`src/rtl/ttt_pkg.sv`:
```
// Shared types and constants for the tic-tac-toe controller and its helpers.
// Cell i of the 3x3 board is row i/3, column i%3.
package ttt_pkg;

  localparam int unsigned NUM_CELLS = 9;

  typedef logic [3:0] cell_t;

  typedef enum logic [1:0] {
    GS_PLAY  = 2'b00,
    GS_CHECK = 2'b01,
    GS_DONE  = 2'b10
  } game_state_e;

  typedef enum logic [1:0] {
    WIN_NONE = 2'b00,
    WIN_X    = 2'b01,
    WIN_O    = 2'b10,
    WIN_DRAW = 2'b11
  } winner_e;

  typedef enum logic [1:0] {
    REJ_NONE     = 2'b00,
    REJ_BUSY     = 2'b01,
    REJ_RANGE    = 2'b10,
    REJ_OCCUPIED = 2'b11
  } reject_e;

  // Rows 0-2, columns 0-2, main diagonal, anti-diagonal; lower index wins ties.
  localparam logic [8:0] WIN_LINES [8] = '{
    9'h007, 9'h038, 9'h1C0,
    9'h049, 9'h092, 9'h124,
    9'h111, 9'h054
  };

  // One-hot mask for a cell; out-of-range cells give an empty mask.
  function automatic logic [8:0] cell_mask(input cell_t c);
    return (c < 4'(NUM_CELLS)) ? (9'd1 << c) : '0;
  endfunction

endpackage

```
`src/rtl/ttt_win_detect.sv`:
```
// Combinational three-in-a-row detector for one player's board.
// Reports the lowest-index completed line from WIN_LINES.
module ttt_win_detect
  import ttt_pkg::*;
(
  input  logic [8:0] board,
  output logic       win,
  output logic [8:0] win_line
);

  always_comb begin
    win      = 1'b0;
    win_line = '0;
    for (int unsigned i = 0; i < 8; i++) begin
      if (!win && ((board & WIN_LINES[i]) == WIN_LINES[i])) begin
        win      = 1'b1;
        win_line = WIN_LINES[i];
      end
    end
  end

endmodule

```
`src/rtl/ttt_game_controller.sv`:
```
// Turn sequencer/arbiter: accepts the active player's move, commits it,
// then spends one CHECK cycle deciding win, draw or turn hand-over.
module ttt_game_controller
  import ttt_pkg::*;
#(
  parameter logic FIRST_PLAYER    = 1'b0,
  parameter logic ALTERNATE_START = 1'b1
) (
  input  logic       clk,
  input  logic       reset,
  input  logic       sw_move_valid,
  input  logic [3:0] sw_move_cell,
  input  logic       uart_move_valid,
  input  logic [3:0] uart_move_cell,
  input  logic       new_game,
  output logic [8:0] board_x,
  output logic [8:0] board_o,
  output logic       turn_o,
  output logic [1:0] game_state,
  output logic [1:0] winner,
  output logic [8:0] win_line,
  output logic [3:0] move_count,
  output logic [1:0] reject_code
);

  game_state_e state_q, state_d;
  winner_e     winner_q, winner_d;
  reject_e     reject_q, reject_d;
  logic [8:0]  bx_q, bx_d, bo_q, bo_d, line_q, line_d;
  logic [3:0]  cnt_q, cnt_d;
  logic        turn_q, turn_d, start_q, start_d;

  logic        active_valid, inactive_valid, any_valid;
  cell_t       active_cell;
  logic [8:0]  active_mask;
  logic        det_win;
  logic [8:0]  det_line;

  // The mover's board is examined; turn only flips after CHECK.
  ttt_win_detect u_win_detect (
    .board    (turn_q ? bo_q : bx_q),
    .win      (det_win),
    .win_line (det_line)
  );

  assign active_valid   = turn_q ? uart_move_valid : sw_move_valid;
  assign inactive_valid = turn_q ? sw_move_valid : uart_move_valid;
  assign active_cell    = turn_q ? uart_move_cell : sw_move_cell;
  assign any_valid      = sw_move_valid | uart_move_valid;
  assign active_mask    = cell_mask(active_cell);

  always_ff @(posedge clk or negedge reset) begin
    if (!reset) begin
      state_q  <= GS_PLAY;
      winner_q <= WIN_NONE;
      reject_q <= REJ_NONE;
      bx_q     <= '0;
      bo_q     <= '0;
      line_q   <= '0;
      cnt_q    <= '0;
      turn_q   <= FIRST_PLAYER;
      start_q  <= FIRST_PLAYER;
    end else begin
      state_q  <= state_d;
      winner_q <= winner_d;
      reject_q <= reject_d;
      bx_q     <= bx_d;
      bo_q     <= bo_d;
      line_q   <= line_d;
      cnt_q    <= cnt_d;
      turn_q   <= turn_d;
      start_q  <= start_d;
    end
  end

  always_comb begin
    state_d  = state_q;
    winner_d = winner_q;
    reject_d = REJ_NONE;
    bx_d     = bx_q;
    bo_d     = bo_q;
    line_d   = line_q;
    cnt_d    = cnt_q;
    turn_d   = turn_q;
    start_d  = start_q;

    if (new_game) begin
      state_d  = GS_PLAY;
      winner_d = WIN_NONE;
      bx_d     = '0;
      bo_d     = '0;
      line_d   = '0;
      cnt_d    = '0;
      start_d  = ALTERNATE_START ? ~start_q : start_q;
      turn_d   = start_d;
    end else begin
      case (state_q)
        GS_PLAY: begin
          if (active_valid) begin
            if (active_cell >= 4'(NUM_CELLS)) begin
              reject_d = REJ_RANGE;
            end else if (|((bx_q | bo_q) & active_mask)) begin
              reject_d = REJ_OCCUPIED;
            end else begin
              if (turn_q) bo_d = bo_q | active_mask;
              else        bx_d = bx_q | active_mask;
              cnt_d   = cnt_q + 4'd1;
              state_d = GS_CHECK;
            end
          end else if (inactive_valid) begin
            reject_d = REJ_BUSY;
          end
        end
        GS_CHECK: begin
          if (any_valid) reject_d = REJ_BUSY;
          if (det_win) begin
            winner_d = turn_q ? WIN_O : WIN_X;
            line_d   = det_line;
            state_d  = GS_DONE;
          end else if (cnt_q == 4'(NUM_CELLS)) begin
            winner_d = WIN_DRAW;
            state_d  = GS_DONE;
          end else begin
            turn_d  = ~turn_q;
            state_d = GS_PLAY;
          end
        end
        GS_DONE: begin
          if (any_valid) reject_d = REJ_BUSY;
        end
        default: state_d = GS_PLAY;
      endcase
    end
  end

  assign board_x     = bx_q;
  assign board_o     = bo_q;
  assign turn_o      = turn_q;
  assign game_state  = state_q;
  assign winner      = winner_q;
  assign win_line    = line_q;
  assign move_count  = cnt_q;
  assign reject_code = reject_q;

endmodule

```
`config.mk`:
```
export PLATFORM = asap7
export DESIGN_NAME = ttt_game_controller
export DESIGN_NICKNAME = d
export VERILOG_FILES = /design/src/rtl/ttt_pkg.sv /design/src/rtl/ttt_win_detect.sv /design/src/rtl/ttt_game_controller.sv
export SDC_FILE = /design/constraint.sdc
export NUM_CORES = 1
export LEC_CHECK = 0
export ABC_CLOCK_PERIOD_IN_PS = 1194
export BUFFER_PORTS_ARGS = -buffer_cell BUFx4_ASAP7_75t_R
export CAP_MARGIN = 25
export CORE_UTILIZATION = 55
export CORNER = WC
export CTS_CLUSTER_DIAMETER = 25
export CTS_CLUSTER_SIZE = 8
export DETAILED_ROUTE_END_ITERATION = 7
export PLACE_DENSITY_LB_ADDON = 0.15
export SETUP_SLACK_MARGIN = 40.0
export SYNTH_ARGS = -nofsm -noshare
export SYNTH_HDL_FRONTEND = slang
export SYNTH_SLANG_ARGS = --single-unit
```
`constraint.sdc`:
```
# times in ps, capacitances in fF
create_clock -name clk -period 1194 [get_ports clk]
set_input_delay 179.1 -clock clk [delete_from_list [all_inputs] [get_ports clk]]
set_output_delay 179.1 -clock clk [all_outputs]
set_load 10 [all_outputs]
```
`asap7_excerpts/config.mk`:
```
# Excerpt of asap7/config.mk
# The design's config.mk overrides what is set with ?=.
export DONT_USE_CELLS          = *x1p*_ASAP7* *xp*_ASAP7*
export DONT_USE_CELLS          += SDF* ICG*
export IO_PLACER_H             ?= M4
export IO_PLACER_V             ?= M5
export PLACE_DENSITY ?= 0.60
export MIN_ROUTING_LAYER       ?= M2
export MIN_CLK_ROUTING_LAYER   ?= M4
export MAX_ROUTING_LAYER       ?= M7
```
`asap7_excerpts/tech.lef`:
```
# Excerpt of asap7/lef/asap7_tech_1x_201209.lef
LAYER M2
  TYPE ROUTING ;
  DIRECTION HORIZONTAL ;
  WIDTH 0.018 ;
  PITCH 0.045 0.036 ;
END M2
LAYER M3
  TYPE ROUTING ;
  DIRECTION VERTICAL ;
  PITCH 0.036 ;
  WIDTH 0.018 ;
END M3
LAYER M4
  TYPE ROUTING ;
  DIRECTION HORIZONTAL ;
  PITCH 0.048 ;
  WIDTH 0.024 ;
END M4
LAYER M5
  TYPE ROUTING ;
  DIRECTION VERTICAL ;
  PITCH 0.048 ;
  WIDTH 0.024 ;
END M5
LAYER M6
  TYPE ROUTING ;
  DIRECTION HORIZONTAL ;
  PITCH 0.064 ;
  WIDTH 0.032 ;
END M6
LAYER M7
  TYPE ROUTING ;
  DIRECTION VERTICAL ;
  PITCH 0.064 ;
  WIDTH 0.032 ;
  TYPE ROUTING ;
  DIRECTION VERTICAL ;
END M7
# Excerpt of asap7/lef/asap7sc7p5t_28_R_1x_220121a.lef
SITE asap7sc7p5t
  CLASS CORE ;
  SIZE 0.054 BY 0.270 ;
END asap7sc7p5t
```
`asap7_excerpts/setRC.tcl`:
```
# Excerpt of asap7/setRC.tcl
# kohm/um and fF/um, for estimates until the routed wires are extracted.
set_layer_rc -layer M2 -resistance 4.62311E-02 -capacitance 1.84542E-01
set_layer_rc -layer M3 -resistance 3.63251E-02 -capacitance 1.53955E-01
set_layer_rc -layer M4 -resistance 2.03083E-02 -capacitance 1.89434E-01
set_layer_rc -layer M5 -resistance 1.93005E-02 -capacitance 1.71593E-01
set_layer_rc -layer M6 -resistance 1.18619E-02 -capacitance 1.76146E-01
set_layer_rc -layer M7 -resistance 1.25311E-02 -capacitance 1.47030E-01
set_wire_rc -signal -resistance 3.23151E-02 -capacitance 1.73323E-01
set_wire_rc -clock -resistance 5.13971E-02 -capacitance 1.44549E-01
```
`asap7_excerpts/cells.lib`:
```
/* Excerpt of the cell library that the flow read, with its values unchanged. Cells: for some kinds
   of gate, the type with the most instances after synthesis of the first run. Some cells of the
   worst setup path after layout of the first run are included. Some of that path's arcs have their
   delay table, in full. Of an arc's conditions, only those that set its delay on the path are kept.
   Further tables are examples, with their first few index points only. Units and nominal
   conditions, the same in each file, are given once. Everything else is left out. */
/* asap7/lib/NLDM/asap7sc7p5t_AO_RVT_SS_nldm_211120.lib.gz */
library (asap7sc7p5t_AO_RVT_SS_nldm_211120) {
  delay_model : table_lookup;
  capacitive_load_unit (1,ff);
  leakage_power_unit : "1pW";
  time_unit : "1ps";
  voltage_unit : "1V";
  nom_temperature : 100;
  nom_voltage : 0.63;
  operating_conditions (PVT_0P63V_100C) {
    process : 1;
    temperature : 100;
    voltage : 0.63;
  }
  lu_table_template (delay_template_7x7_x1) {
    variable_1 : input_net_transition;
    variable_2 : total_output_net_capacitance;
  }
  cell (AO32x1_ASAP7_75t_R) {
    area : 0.11664;
    leakage_power () {
      value : 1602.66;
    }
    pin (Y) {
      direction : output;
      function : "(A1 * A2 * A3) + (B1 * B2)";
    }
    pin (A1) {
      direction : input;
      capacitance : 0.466978;
      rise_capacitance : 0.464106;
      fall_capacitance : 0.466978;
    }
    pin (A2) {
      direction : input;
      capacitance : 0.382854;
      rise_capacitance : 0.382854;
      fall_capacitance : 0.380172;
    }
    pin (A3) {
      direction : input;
      capacitance : 0.431154;
      rise_capacitance : 0.431154;
      fall_capacitance : 0.427334;
    }
    pin (B1) {
      direction : input;
      capacitance : 0.415392;
      rise_capacitance : 0.415392;
      fall_capacitance : 0.415157;
    }
    pin (B2) {
      direction : input;
      capacitance : 0.373094;
      rise_capacitance : 0.373094;
      fall_capacitance : 0.368904;
    }
  }
  cell (AOI22x1_ASAP7_75t_R) {
    area : 0.1458;
    pin (Y) {
      direction : output;
      function : "(!A1 * !B1) + (!A1 * !B2) + (!A2 * !B1) + (!A2 * !B2)";
      timing () {
        related_pin : "B1";
        timing_sense : negative_unate;
        timing_type : combinational;
        when : "(!A1 * A2 * B2)";
        cell_rise (delay_template_7x7_x1) {
          index_1 ("5, 10, 20, 40, 80, 160, 320");
          index_2 ("0.72, 1.44, 2.88, 5.76, 11.52, 23.04, 46.08");
          values ( \
            "18.035, 22.641, 31.8014, 50.047, 86.5025, 159.339, 304.922", \
            "19.529, 24.1511, 33.3162, 51.5716, 88.0051, 160.867, 306.453", \
            "22.141, 26.7896, 35.9567, 54.2671, 90.6963, 163.615, 309.208", \
            "26.8379, 31.8662, 41.0859, 59.3682, 95.9309, 168.751, 314.319", \
            "33.1966, 39.2999, 50.3458, 69.6549, 106.224, 179.032, 324.694", \
            "41.3811, 49.3934, 62.8459, 86.4371, 126.414, 198.965, 344.865", \
            "52.4308, 62.7285, 80.1178, 109.982, 157.926, 239.971, 387.057" \
          );
        }
      }
    }
    pin (A1) {
      direction : input;
      capacitance : 0.987656;
      rise_capacitance : 0.987656;
      fall_capacitance : 0.974567;
    }
    pin (A2) {
      direction : input;
      capacitance : 1.12209;
      rise_capacitance : 1.12209;
      fall_capacitance : 1.12164;
    }
    pin (B1) {
      direction : input;
      capacitance : 0.901128;
      rise_capacitance : 0.901128;
      fall_capacitance : 0.89825;
    }
    pin (B2) {
      direction : input;
      capacitance : 1.03835;
      rise_capacitance : 1.02874;
      fall_capacitance : 1.03835;
    }
  }
}
/* asap7/lib/NLDM/asap7sc7p5t_INVBUF_RVT_SS_nldm_220122.lib.gz */
library (asap7sc7p5t_INVBUF_RVT_SS_nldm_211120) {
  cell (INVx1_ASAP7_75t_R) {
    area : 0.04374;
    leakage_power () {
      value : 707.158;
    }
    pin (Y) {
      direction : output;
      function : "!A";
    }
    pin (A) {
      direction : input;
      capacitance : 0.578766;
      rise_capacitance : 0.578766;
      fall_capacitance : 0.578112;
    }
  }
}
/* asap7/lib/NLDM/asap7sc7p5t_OA_RVT_SS_nldm_211120.lib.gz */
library (asap7sc7p5t_OA_RVT_SS_nldm_211120) {
  lu_table_template (delay_template_7x7_x1) {
    variable_1 : input_net_transition;
    variable_2 : total_output_net_capacitance;
  }
  cell (OA211x2_ASAP7_75t_R) {
    area : 0.11664;
    pin (Y) {
      direction : output;
      function : "(A1 * B * C) + (A2 * B * C)";
      timing () {
        related_pin : "A1";
        timing_sense : positive_unate;
        timing_type : combinational;
        cell_rise (delay_template_7x7_x1) {
          index_1 ("5, 10, 20, 40, 80, 160, 320");
          index_2 ("1.44, 2.88, 5.76, 11.52, 23.04, 46.08, 92.16");
          values ( \
            "37.8339, 44.3584, 55.2799, 74.8001, 112.159, 186.04, 333.436", \
            "39.2214, 45.7299, 56.6646, 76.1929, 113.531, 187.435, 334.832", \
            "42.1827, 48.7102, 59.6258, 79.1572, 116.501, 190.413, 337.813", \
            "48.538, 54.9962, 65.9056, 85.4219, 122.854, 196.77, 344.178", \
            "59.4174, 65.9883, 76.9229, 96.4618, 133.893, 207.805, 355.224", \
            "74.2894, 81.0469, 92.1645, 111.841, 149.518, 223.403, 370.828", \
            "94.1479, 101.523, 112.95, 132.903, 170.331, 244.55, 392.209" \
          );
        }
      }
    }
    pin (A1) {
      direction : input;
      capacitance : 0.452518;
      rise_capacitance : 0.450054;
      fall_capacitance : 0.452518;
    }
    pin (A2) {
      direction : input;
      capacitance : 0.481403;
      rise_capacitance : 0.481403;
      fall_capacitance : 0.480953;
    }
    pin (B) {
      direction : input;
      capacitance : 0.364942;
      rise_capacitance : 0.364942;
      fall_capacitance : 0.359935;
    }
    pin (C) {
      direction : input;
      capacitance : 0.375156;
      rise_capacitance : 0.375156;
      fall_capacitance : 0.368269;
    }
  }
}
/* asap7/lib/NLDM/asap7sc7p5t_SEQ_RVT_SS_nldm_220123.lib */
library (asap7sc7p5t_SEQ_RVT_SS_nldm_220123) {
  power_lut_template (passive_power_template_7x1) {
    variable_1 : input_transition_time;
  }
  cell (DFFASRHQNx1_ASAP7_75t_R) {
    area : 0.37908;
    leakage_power () {
      value : 4004.39;
    }
    pin (QN) {
      direction : output;
      function : "IQN";
    }
    pin (CLK) {
      direction : input;
      capacitance : 0.433982;
      rise_capacitance : 0.433982;
      fall_capacitance : 0.433396;
      internal_power () {
        when : "(!D * !RESETN * !SETN * !QN)";
        rise_power (passive_power_template_7x1) {
          index_1 ("5, 10");
          values ( \
            "0.212268, 0.210696" \
          );
        }
      }
    }
    pin (D) {
      direction : input;
      capacitance : 0.527811;
      rise_capacitance : 0.527811;
      fall_capacitance : 0.521693;
    }
    pin (RESETN) {
      direction : input;
      capacitance : 0.704025;
      rise_capacitance : 0.704025;
      fall_capacitance : 0.701066;
    }
    pin (SETN) {
      direction : input;
      capacitance : 1.02641;
      rise_capacitance : 1.02641;
      fall_capacitance : 1.0259;
    }
    ff (IQN,IQNN) {
      clear : "!SETN";
      clocked_on : "CLK";
      next_state : "!D";
      preset : "!RESETN";
    }
  }
}
/* asap7/lib/NLDM/asap7sc7p5t_SIMPLE_RVT_SS_nldm_211120.lib.gz */
library (asap7sc7p5t_SIMPLE_RVT_SS_nldm_211120) {
  lu_table_template (delay_template_7x7_x1) {
    variable_1 : input_net_transition;
    variable_2 : total_output_net_capacitance;
  }
  cell (AND2x2_ASAP7_75t_R) {
    area : 0.08748;
    leakage_power () {
      value : 2258.46;
    }
    pin (Y) {
      direction : output;
      function : "(A * B)";
    }
    pin (A) {
      direction : input;
      capacitance : 0.447496;
      rise_capacitance : 0.447496;
      fall_capacitance : 0.437154;
    }
    pin (B) {
      direction : input;
      capacitance : 0.490388;
      rise_capacitance : 0.489888;
      fall_capacitance : 0.490388;
    }
  }
  cell (OR2x2_ASAP7_75t_R) {
    area : 0.08748;
    pin (Y) {
      direction : output;
      function : "(A) + (B)";
      timing () {
        related_pin : "A";
        timing_sense : positive_unate;
        timing_type : combinational;
        cell_rise (delay_template_7x7_x1) {
          index_1 ("5, 10, 20, 40, 80, 160, 320");
          index_2 ("1.44, 2.88, 5.76, 11.52, 23.04, 46.08, 92.16");
          values ( \
            "26.5047, 31.896, 41.6538, 60.4167, 97.4652, 171.341, 318.912", \
            "28.418, 33.8042, 43.5927, 62.2997, 99.3526, 173.225, 320.796", \
            "32.0433, 37.4156, 47.1806, 66.0498, 103.057, 176.985, 324.576", \
            "39.2447, 44.5833, 54.3322, 73.097, 110.187, 184.125, 331.714", \
            "50.5285, 55.9877, 65.806, 84.5862, 121.662, 195.559, 343.154", \
            "66.483, 72.3108, 82.182, 100.862, 137.936, 211.844, 359.441", \
            "88.6842, 95.2342, 105.67, 124.515, 161.561, 235.458, 383.061" \
          );
        }
      }
    }
    pin (A) {
      direction : input;
      capacitance : 0.473034;
      rise_capacitance : 0.464643;
      fall_capacitance : 0.473034;
    }
    pin (B) {
      direction : input;
      capacitance : 0.486821;
      rise_capacitance : 0.486821;
      fall_capacitance : 0.485815;
    }
  }
}
```
* Use of the excerpt's cells after synthesis of the first run
Cells by type:
- INVx1 | number 47, area 2.056 um^2
- DFFASRHQNx1 | number 39, area 14.784 um^2
- AND2x2 | number 30, area 2.624 um^2
- AO32x1 | number 21, area 2.449 um^2
- OA211x2 | number 13, area 1.516 um^2
- OR2x2 | number 5, area 0.437 um^2
- AOI22x1 | number 2, area 0.292 um^2
- other types (25) | number 152, area 15.790 um^2
- total | number 309, area 39.949 um^2

* Cell delays on the worst setup path of the routed design of the first run
With extracted wires. A load is pins plus wire; the timer also models wire resistance, so a delay can differ from the table's value at that load.
Launch: path type register -> register, clock arrival at the launching flip-flop 76.9 ps
Arcs:
- DFFASRHQNx1 | arc CLK->QN, edge in and out rise->rise, wire delay to the input 0.0 ps, input transition 51.1 ps, fanout 1, load capacitance 0.55 fF, arc delay 89.0 ps
- BUFx2 | arc A->Y, edge in and out rise->rise, wire delay to the input 0.0 ps, input transition 26.6 ps, fanout 36, load capacitance 29.50 fF, arc delay 117.0 ps
- NOR2x1 | arc A->Y, edge in and out rise->fall, wire delay to the input 13.1 ps, input transition 234.4 ps, fanout 1, load capacitance 0.49 fF, arc delay 50.8 ps
- AO32x1 | arc B2->Y, edge in and out fall->fall, wire delay to the input 0.0 ps, input transition 51.3 ps, fanout 3, load capacitance 2.46 fF, arc delay 68.2 ps
- AOI22x1 | arc B1->Y, edge in and out fall->rise, wire delay to the input 0.3 ps, input transition 39.2 ps, fanout 2, load capacitance 1.66 fF, arc delay 33.0 ps
- AND3x1 | arc A->Y, edge in and out rise->rise, wire delay to the input 0.2 ps, input transition 43.7 ps, fanout 9, load capacitance 6.44 fF, arc delay 82.4 ps
- AO21x1 | arc A2->Y, edge in and out rise->rise, wire delay to the input 0.5 ps, input transition 102.3 ps, fanout 10, load capacitance 7.51 fF, arc delay 90.3 ps
- OR2x2 | arc A->Y, edge in and out rise->rise, wire delay to the input 0.9 ps, input transition 117.6 ps, fanout 1, load capacitance 0.50 fF, arc delay 54.3 ps
- OA211x2 | arc A1->Y, edge in and out rise->rise, wire delay to the input 0.0 ps, input transition 15.4 ps, fanout 1, load capacitance 0.69 fF, arc delay 37.4 ps
At the end point: arrival 714.4 ps, required time 1245.8 ps, slack 531.4 ps

==> metrics.yaml, run 1 <==
outcome:
  outcome: "finished, final reports clean"
pwr:
  ir_worst_vdd_mv: 0.788
  p_seq_frac: 0.244
  p_clk_frac: 0.173
  power.internal_uw: 49.7
  p_leak_uw: 0.571
  combPwrFrac: 0.583
  power_density_nw_per_um2: 2130
  switching_share: 0.483
  switchingPower_uw: 47.0
timing:
  slew_violations: 0
  fin_crit_sh: 0.555
  setup_tns_ps: 0
  worstMarginPinSlew_ps: 270
  period_needed_ps: 663
  whs_ps: 92.6
  rsz0062_at_grt: "false"
  hold_viol: 0
  clock.fmax_mhz: 1510
  skew_ps: 7.86
  setup_violations: 0
  slew-limit-headroom: 0.156
clock_network:
  cts_hold_buf: 0
  cts_tree: "built"
  clk_latency_ps: 79
  cts_resized: 0
  post-cts-setup-buffers: 0
  numCtsBuffers: 5
  cts_buffer_depth: 2
  clk_pin_slew_ps: 53
  cts_max_level: 2
  clockRootBuffer: "BUFx2"
  clock_sinks: 39
route:
  wl_per_cell_um: 1.83
  wl_m4_um: 83
  wl_m3_um: 403
  drc: 0
  wirelength_um: 785
  drtPass1Iterations: 4
  drt-initial-drc-count: 64
  m2Wirelength_um: 272
  postRouteAntennaNets: 0
  num_vias: 3007
  viasPerCell: 6.99
global_route:
  gr-usage-all-layers: 0.0870
  grt_max_degree: 40
  grt_pass1_wl_mm: 1.25
  gr-total-overflow: 0
  grt_pass1_vias: 2703
floorplanning:
  die_width_um: 10.5
  start_util: 0.563
  die_h_um: 10.5
  die_area_um2: 111
  ios: 51
  rows: 31
  core-area_um2: 71.0
worst_setup_path:
  slowest_delay_ps: 117
  cp.required_ps: 1246
  crit_fanout: 36
  crit_buf_inv: 1
  cp-end-kind: "register"
  cp_cell_sequence: "BUFx2 -> NOR2x1 -> AO32x1 -> AOI22x1 -> AND3x1 -> AO21x1 -> OR2x2 -> OA211x2"
  worst_path_max_delay_cell: "BUFx2"
  path_delay_family: "compound AO/OA/AOI/OAI gates"
  path_class: "register to register"
  start_kind: "register"
  cp.arrival_ps: 714
layout:
  fin_cells: 430
  stdcell_area_um2: 45.6
  ff_latch_area_um2: 14.8
  diodes: 0
  drive_above_1_share: 0.340
  final_nets: 380
  area_growth_pct: 14.1
  multi_input_area_um2: 19.2
  n_fill_cell: 424
synth:
  synthFlopType: "DFFASRHQNx1"
  yosysUniqueCellTypes: 32
  syn_area_per_cell_um2: 0.129
  async_flop_share: 1.00
  synth_area_um2: 39.9
  synth-seq-cells: 39
  netlist_instances: 309
  synth-seq-area-share: 0.370
  yosysWarnings: 1
placed_design:
  dp_hpwl_um: 599
  portBuffers: 50
  postPlaceCellArea_um2: 44.8
  routabilityCongestion: 0.543
  place_inst: 422
worst_hold_path:
  min_path_type: "register to register"
run:
  maxCapViolCount: 0
metrics by stage:
stage	power, µW	utilization	setup slack [ps]
6_report	97.3	0.642	531
3_5_place_dp	80.8	0.632	542
4_1_cts	97.5	0.642	539
2_1_floorplan	78.8	-	621
5_1_grt	101	0.642	518
3_3_place_gp	80.2	0.632	557
path summary, 6_finish.rpt:
path                             start            end  slack [ps]  depth (start not counted)
setup / recovery                turn_o    win_line[4]         531                          8
hold / removal             win_line[1]    win_line[1]          93                          1
setup reg to reg                turn_o    win_line[4]         531                          8
hold reg to reg            win_line[1]    win_line[1]          93                          1
max in group asynchronous        reset     board_x[8]        1035                          1
min in group asynchronous        reset  move_count[3]         116                          1
routing by layer:
metal | global-route usage | up-vias | share of wire
M3 | 0.186 | 195 | 0.51
M2 | 0.182 | 1658 | 0.35
M4 | 0.0298 | 30 | 0.11
M5 | 0.0245 | 0 | 0.033
M7 | 0 | - | 0
M6 | 0 | 0 | 0
M1 | - | 1124 | -
cell usage in the layout (no fill, tap or decap), types with 4 or more instances in the layout:
master       instances
BUFx2                8
NAND2x1             15
AO21x1              12
AND4x1               5
AOI221x1             6
INVx1               47
AND3x1               8
OR2x2                5
OR3x1               15
AND2x2              30
OR4x1                7
OA211x2             13
AO32x1              21
OAI21x1              4
OA21x2              12
BUFx4               50
DFFASRHQNx1         39
AOI21x1              7
NOR2x1              10
TIEHIx1             39
power by group through the flow:
stage | sequential [µW] | combinational [µW] | clock (µW)
floorplan | 24.4 | 54.4 | 0
global placement | 24.3 | 55.9 | 0
detailed placement | 24.4 | 56.4 | 0
CTS | 23.7 | 56.5 | 17.2
global route | 23.9 | 58.8 | 17.8
finish | 23.7 | 56.7 | 16.8
flip-flops by register name, summed over array words and instances (netlist names):
name,count
board_x,9
game_state,2
move_count,4
start_q,1
win_line,9
board_o,9
winner,2
turn_o,1
reject_code,2
synthesized netlist by cell type, types with 4 or more instances:
library cell,instances,area [µm²]
AND2x2,30,2.62
AND3x1,8,0.700
AND4x1,5,0.510
AO21x1,12,1.05
AO32x1,21,2.45
AOI21x1,7,0.816
AOI221x1,6,1.22
BUFx2,13,0.948
BUFx3,18,1.57
BUFx6f,4,0.583
DFFASRHQNx1,39,14.8
INVx1,47,2.06
NAND2x1,15,1.31
NOR2x1,10,0.875
OA211x2,13,1.52
OA21x2,12,1.22
OAI21x1,4,0.467
OR2x2,5,0.437
OR3x1,15,1.31
OR4x1,7,0.714
kinds of logic (layout without fill, tap and decap cells):
logic type | count (synthesis) | after routing | share of synthesized area
other | 1 | 39 | 0.00109
xor gates and xnor gates | 2 | 2 | 0.00803
AOI/OAI and AO/OA | 82 | 82 | 0.246
DFF | 39 | 39 | 0.370
buffers and inverters | 86 | 107 | 0.148
and+or+nand+nor | 99 | 99 | 0.227
layout make-up:
class,instances,area share
tie cells,39,0.0374
clock buffers,8,0.0157
repair buffers,51,0.114
inverters,48,0.0474
flip-flops and latches,39,0.324
well taps,62,0.0397
multi-input cells,183,0.422
(Power assumes the default switching activity.)
==> run 2: changes to the inputs <==
--- a/config.mk
+++ b/config.mk
@@ -5,7 +5,7 @@
 export SDC_FILE = /design/constraint.sdc
 export NUM_CORES = 1
 export LEC_CHECK = 0
-export ABC_CLOCK_PERIOD_IN_PS = 1194
+export ABC_CLOCK_PERIOD_IN_PS = 610
 export BUFFER_PORTS_ARGS = -buffer_cell BUFx4_ASAP7_75t_R
 export CAP_MARGIN = 25
 export CORE_UTILIZATION = 55
==> constraint.sdc (replaced) <==
# times in ps, capacitances in fF
create_clock -name clk -period 610 [get_ports clk]
set_input_delay 91.5 -clock clk [delete_from_list [all_inputs] [get_ports clk]]
set_output_delay 91.5 -clock clk [all_outputs]
set_load 10 [all_outputs]
==> metrics.yaml, run 2 (synthesis gave the netlist of run 1 again) <==
timing:
  setup_violations: 0  # unchanged
  skew_ps: 9.60  # was 7.86 ps
  period_needed_ps: 547  # was 663 ps
  fin_crit_sh: 0.897  # was 0.555
  setup_tns_ps: 0  # unchanged
  slew_violations: 0  # unchanged
  clock.fmax_mhz: 1830  # was 1510 MHz
  worstMarginPinSlew_ps: 145  # was 270 ps
  rsz0062_at_grt: "false"  # unchanged
  hold_viol: 0  # unchanged
  slew-limit-headroom: 0.548  # was 0.156
  layout_setup_ws_ps: 62.6  # was 531 ps
route:
  wl_per_cell_um: 1.89  # was 1.83 µm
  num_vias: 2991  # was 3,007
  postRouteAntennaNets: 0  # unchanged
  viasPerCell: 6.89  # was 6.99
  drt-initial-drc-count: 112  # was 64
  drc: 0  # unchanged
  wirelength_um: 820  # was 785 µm
  drtPass1Iterations: 3  # was 4
layout:
  ff_latch_area_um2: 14.8  # unchanged
  diodes: 0  # unchanged
  final_common_cell: "BUFx4"  # unchanged
  drive_above_1_share: 0.355  # was 0.340
  multi_input_area_um2: 19.3  # was 19.2 µm²
  final_nets: 384  # was 380
  n_fill_cell: 427  # was 424
  final_cell_mix: "BUFx4, INVx1, DFFASRHQNx1, TIEHIx1, AND2x2"  # unchanged
  area_growth_pct: 15.4  # was 14.1%
global_route:
  grt_pass1_vias: 2809  # was 2,703
  grt_pass1_wl_mm: 1.32  # was 1.25 mm
  grt_max_degree: 40  # unchanged
  gr-total-overflow: 0  # unchanged
  gr-usage-all-layers: 0.0924  # was 0.0870
clock_network:
  cts_buffer_depth: 2  # unchanged
  clockRootBuffer: "BUFx2"  # unchanged
  cts_tree: "built"  # unchanged
  numCtsBuffers: 5  # unchanged
  clock_sinks: 39  # unchanged
  cts_max_level: 2  # unchanged
  clk_pin_slew_ps: 59  # was 53 ps
  post-cts-setup-buffers: 0  # unchanged
  clk_latency_ps: 82  # was 79 ps
worst_setup_path:
  cp-end-kind: "register"  # unchanged
  cp_cell_sequence: "BUFx6f -> AND2x2 -> AO21x1 -> OA211x2 -> AOI22x1 -> AND4x1 -> AND4x1 -> OR2x2"  # was BUFx2 -> NOR2x1 -> AO32x1 -> AOI22x1 -> AND3x1 -> AO21x1 -> OR2x2 -> OA211x2
  path_class: "register to register"  # unchanged
  cp.required_ps: 674  # was 1246 ps
  crit_fanout: 23  # was 36
  crit_buf_inv: 1  # unchanged
  worst_path_max_delay_cell: "DFFASRHQNx1"  # was BUFx2
  start_kind: "register"  # unchanged
  crit_top_cell: "AND4x1"
  r2r_start: "turn_o"  # unchanged
  cp.arrival_ps: 611  # was 714 ps
  reg2reg_slack_ps: 63  # was 531 ps
  critical_path.startpoint: "turn_o"  # unchanged
  path_delay_family: "simple AND/OR/NAND/NOR gates"  # was compound AO/OA/AOI/OAI gates
  slowest_delay_ps: 110  # was 117 ps
floorplanning:
  die_h_um: 10.5  # unchanged
  die_width_um: 10.5  # unchanged
  die_area_um2: 111  # unchanged
  rows: 31  # unchanged
  ios: 51  # unchanged
  start_util: 0.563  # unchanged
  core-area_um2: 71.0  # unchanged
pwr:
  ir_worst_vdd_mv: 1.46  # was 0.788 mV
  power_density_nw_per_um2: 4260  # was 2130 nW/µm²
  p_leak_uw: 0.582  # was 0.571 µW
placed_design:
  routabilityCongestion: 0.582  # was 0.543
  dp_hpwl_um: 628  # was 599 µm
  post-place-ws_ps: 50.1  # was 542 ps
  portBuffers: 50  # unchanged
outcome:
  outcome: "finished, final reports clean"  # unchanged
worst_hold_path:
  min_path_type: "input pin to asynchronous set/reset pin"  # was register to register
run:
  maxCapViolCount: 0  # unchanged
==> run 2: changes by cell type in the layout (fill, tap and decap cells not counted) <==
cell	change
AND3x1	-1
AND3x2	+1
AND4x2	+1
BUFx10	-1
BUFx6f	+1
BUFx8	+2
INVx1	-2
INVx2	+2
INVx4	+1
==> run 2: cell type report <==
type                    count  area share
flip-flops and latches     39       0.321
inverters                  48      0.0474
clock inverters             1     0.00190
multi-input cells         184       0.420
tie cells                  39      0.0370
clock buffers               7      0.0155
well taps                  62      0.0392
repair buffers             54       0.119
==> run 2: per-layer routing <==
| metal | GRT usage | wire [µm] |
|---|---|---|
| M5 | 0.0291 | 27 |
| M3 | 0.202 | 423 |
| M7 | 0 | 0 |
| M2 | 0.194 | 278 |
| M6 | 0 | 0 |
| M4 | 0.0224 | 90 |
==> run 2: repair_timing <==
action / CTS / global route
gates resized for setup: 0 / 2
setup endpoints to repair: 0 / 21
hold buffers: 0 / 0
==> run 2: path summary, 6_finish.rpt <==
check,end,depth (start not counted)
worst max-delay path,move_count[3],8
worst min-delay path,board_o[3],1
worst max register to register,move_count[3],8
worst min register to register,win_line[1],1
max in group asynchronous,move_count[2],1
min in group clk,game_state[1],2
==> run 2: through the flow <==
stage               utilization  std cells  total power [µW]  instance area (µm²)  hold WS, ps
floorplan                     -        347               154                 41.6         63.3
global placement          0.637        425               159                 45.2         92.4
detailed placement        0.637        425               159                 45.2         94.1
CTS                       0.648        433               195                 46.0         24.8
global route              0.650        434               203                 46.1         21.6
finish                    0.650        434               196                 46.1         22.7
==> run 2: report_power, final <==
part / internal, µW / leakage [µW] / switching [µW] / total, µW
logic: 41.6 / 0.497 / 71.5 / 114
clock network: 15.9 / 0.0127 / 20.1 / 36.0
registers: 43.0 / 0.0724 / 3.71 / 46.8
total: 100 / 0.582 / 95.3 / 196
==> run 2: worst register-to-register path, stage delays in order, from the launching register on <==
cell,delay (ps)
DFFASRHQNx1,110
BUFx6f,51
AND2x2,49
AO21x1,43
OA211x2,69
AOI22x1,48
AND4x1,81
AND4x1,52
OR2x2,29
==> run 3: changes to the inputs <==
--- a/config.mk
+++ b/config.mk
@@ -5,7 +5,8 @@
 export SDC_FILE = /design/constraint.sdc
 export NUM_CORES = 1
 export LEC_CHECK = 0
-export ABC_CLOCK_PERIOD_IN_PS = 610
+export ABC_AREA = 1
+export ABC_CLOCK_PERIOD_IN_PS = 710
 export BUFFER_PORTS_ARGS = -buffer_cell BUFx4_ASAP7_75t_R
 export CAP_MARGIN = 25
 export CORE_UTILIZATION = 55
==> constraint.sdc (replaced) <==
# times in ps, capacitances in fF
create_clock -name clk -period 710 [get_ports clk]
set_input_delay 106.5 -clock clk [delete_from_list [all_inputs] [get_ports clk]]
set_output_delay 106.5 -clock clk [all_outputs]
set_load 10 [all_outputs]
==> metrics.yaml, run 3 <==
outcome:
  outcome: "finished, final reports clean"  # unchanged
timing:
  slew-limit-headroom: 0.286  # was 0.548
  hold_viol: 0  # unchanged
  worstMarginPinSlew_ps: 229  # was 145 ps
  whs_ps: 44.3  # was 22.7 ps
  period_needed_ps: 645  # was 547 ps
  skew_ps: 7.93  # was 9.60 ps
  slew_violations: 0  # unchanged
  setup_violations: 0  # unchanged
  clock.fmax_mhz: 1550  # was 1830 MHz
  fin_crit_sh: 0.909  # was 0.897
  rsz0062_at_grt: "false"  # unchanged
  setup_tns_ps: 0  # unchanged
layout:
  drive_above_1_share: 0.277  # was 0.355
  final_common_cell: "NAND2x1"  # was BUFx4
  area_growth_pct: 17.0  # was 15.4%
  diodes: 0  # unchanged
  final_util: 0.656  # was 0.650
  final_cell_mix: "NAND2x1, INVx1, BUFx4"  # was BUFx4, INVx1, DFFASRHQNx1, TIEHIx1, AND2x2
  final_nets: 506  # was 384
synth:
  synth-seq-area-share: 0.293  # was 0.370
  synth_area_leaders: "DFFASRHQNx1, NAND2x1, NAND3x1"  # was DFFASRHQNx1, AND2x2, AO32x1
  yosysTopAreaCellShare: 0.293  # was 0.370
  yosysUniqueCellTypes: 28  # was 32
  syn_area_per_cell_um2: 0.125  # was 0.129 µm²
  yosysTopAreaCell: "DFFASRHQNx1"  # unchanged
  yosysWarnings: 1  # unchanged
  synth-seq-cells: 39  # unchanged
  async_flop_share: 1.00  # unchanged
  synthFlopType: "DFFASRHQNx1"  # unchanged
  synth.most_common_cell: "NAND2x1"  # was INVx1
  synthTopCellsByCount: "NAND2x1, INVx1, OAI21x1"  # was INVx1, DFFASRHQNx1, AND2x2
  synth_area_um2: 50.4  # was 39.9 µm²
  netlist_instances: 404  # was 309
route:
  drtPass1Iterations: 6  # was 3
  postRouteAntennaNets: 0  # unchanged
  viasPerCell: 6.23  # was 6.89
  drt-initial-drc-count: 81  # was 112
  wl_per_cell_um: 1.71  # was 1.89 µm
  wl_m3_um: 504  # was 423 µm
  m2Wirelength_um: 356  # was 278 µm
  wirelength_um: 962  # was 820 µm
  drc: 0  # unchanged
  num_vias: 3511  # was 2,991
  wl_m4_um: 79  # was 90 µm
placed_design:
  portBuffers: 50  # unchanged
  dp_hpwl_um: 745  # was 628 µm
  routabilityCongestion: 0.571  # was 0.582
floorplanning:
  ios: 51  # unchanged
  die_area_um2: 134  # was 111 µm²
  core-area_um2: 89.8  # was 71.0 µm²
  die_width_um: 11.6  # was 10.5 µm
  rows: 35  # was 31
  start_util: 0.561  # was 0.563
  die_h_um: 11.6  # was 10.5 µm
clock_network:
  numCtsBuffers: 5  # unchanged
  clock_sinks: 39  # unchanged
  cts_resized: 0  # unchanged
  cts_max_level: 2  # unchanged
  clockRootBuffer: "BUFx2"  # unchanged
  post-cts-setup-buffers: 0  # unchanged
  cts_buffer_depth: 2  # unchanged
  clk_pin_slew_ps: 57  # was 59 ps
  cts_hold_buf: 0  # unchanged
  cts_tree: "built"  # unchanged
  clk_latency_ps: 80  # was 82 ps
worst_setup_path:
  path_class: "register to register"  # unchanged
  cp.arrival_ps: 699  # was 611 ps
  cp.required_ps: 764  # was 674 ps
  cp-end-kind: "register"  # unchanged
  start_kind: "register"  # unchanged
  r2r_start: "turn_o"  # unchanged
  crit_fanout: 14  # was 23
  critical_path.startpoint: "turn_o"  # unchanged
pwr:
  combPwrFrac: 0.737  # was 0.579
  switchingPower_uw: 226  # was 95.3 µW
  power_density_nw_per_um2: 6590  # was 4260 nW/µm²
  p_seq_frac: 0.188  # was 0.238
  power.internal_uw: 162  # was 100 µW
  ir_worst_vdd_mv: 2.10  # was 1.46 mV
  switching_share: 0.583  # was 0.485
  p_leak_uw: 0.682  # was 0.582 µW
  p_clk_frac: 0.076  # was 0.183
worst_hold_path:
  min_path_type: "input pin to asynchronous set/reset pin"  # unchanged
global_route:
  grt_max_degree: 40  # unchanged
  gr-total-overflow: 0  # unchanged
  gr-usage-all-layers: 0.0901  # was 0.0924
  grt_pass1_wl_mm: 1.59  # was 1.32 mm
  grt_pass1_vias: 3303  # was 2,809
run:
  maxCapViolCount: 0  # unchanged
[run 3: cell count changes in the layout (fill, tap and decap cells not counted), moves of 8 or more]
cell	previous run	this run
OA211x2	13	1
NAND2x1	15	78
AO21x1	12	4
AND2x2	30	13
OAI21x1	4	43
OR3x1	15	3
INVx2	2	12
AO32x1	21	0
NAND2x2	0	15
INVx1	45	65
NAND3x1	1	36
[run 3: final timing paths]
path                       cells past startpoint  slack [ps]            end
max in group asynchronous                      1         621  move_count[2]
max                                           14          65     board_x[8]
min in group clk                               2          67    win_line[2]
min reg2reg                                    1          83  move_count[3]
min                                            1          44    win_line[6]
max reg2reg                                   14          65     board_x[8]
[run 3: cell families after synthesis]
| family | Yosys count | share of synthesized area |
|---|---|---|
| other | 1 | 0.000868 |
| flip-flops | 39 | 0.293 |
| XOR/XNOR | 2 | 0.00636 |
| AO/OA/AOI/OAI | 81 | 0.180 |
| buffers and inverters | 93 | 0.105 |
| AND/OR/NAND/NOR | 188 | 0.415 |
[run 3: metrics by stage]
step	total power [µW]	cells	setup WS, ps	cell area (µm²)
finish	389	564	64.7	58.9
floorplan	320	442	126	52.1
CTS	390	564	67.1	58.9
global route	404	564	42.1	58.9
global placement	358	556	85.5	58.2
detailed placement	361	556	72.5	58.2
[run 3: area by class of cell]
type | count | area (µm²)
Inverter | 78 | 3.62
Tie cell | 39 | 1.71
Tap cell | 70 | 2.04
Sequential cell | 39 | 14.8
Timing Repair Buffer | 59 | 5.80
Clock buffer | 8 | 0.714
Fill cell | 515 | 30.9
Multi-Input combinational cell | 271 | 30.3
[run 3: layer usage]
| metal | global-route usage | part of all wire | vias to the layer above |
|---|---|---|---|
| M1 | - | - | 1399 |
| M2 | 0.199 | 0.37 | 1915 |
| M3 | 0.196 | 0.52 | 168 |
| M4 | 0.0238 | 0.082 | 29 |
| M5 | 0.0172 | 0.022 | 0 |
| M6 | 0 | 0 | 0 |
| M7 | 0 | 0 | - |
[run 3: worst max-delay path, stage by stage, from the launching register on]
cell,delay [ps]
DFFASRHQNx1,112
BUFx3,67
NAND2x2,34
OAI21x1,35
INVx3,27
NOR2x2,33
NAND2x1,39
NOR2x1,30
NOR2x1,18
AND2x2,35
NAND3x1,26
OAI21x1,27
BUFx3,67
NAND3x1,34
NAND2x2,23
[run 3: power by group through the flow]
| stage | sequential (µW) | combinational (µW) | clock (µW) |
|---|---|---|---|
| 6_report | 73.0 | 286 | 29.4 |
| 5_1_grt | 74.2 | 298 | 31.6 |
| 4_1_cts | 73.0 | 287 | 30.1 |
| 3_5_place_dp | 74.3 | 286 | 0 |
| 3_3_place_gp | 74.1 | 284 | 0 |
| 2_1_floorplan | 72.4 | 248 | 0 |
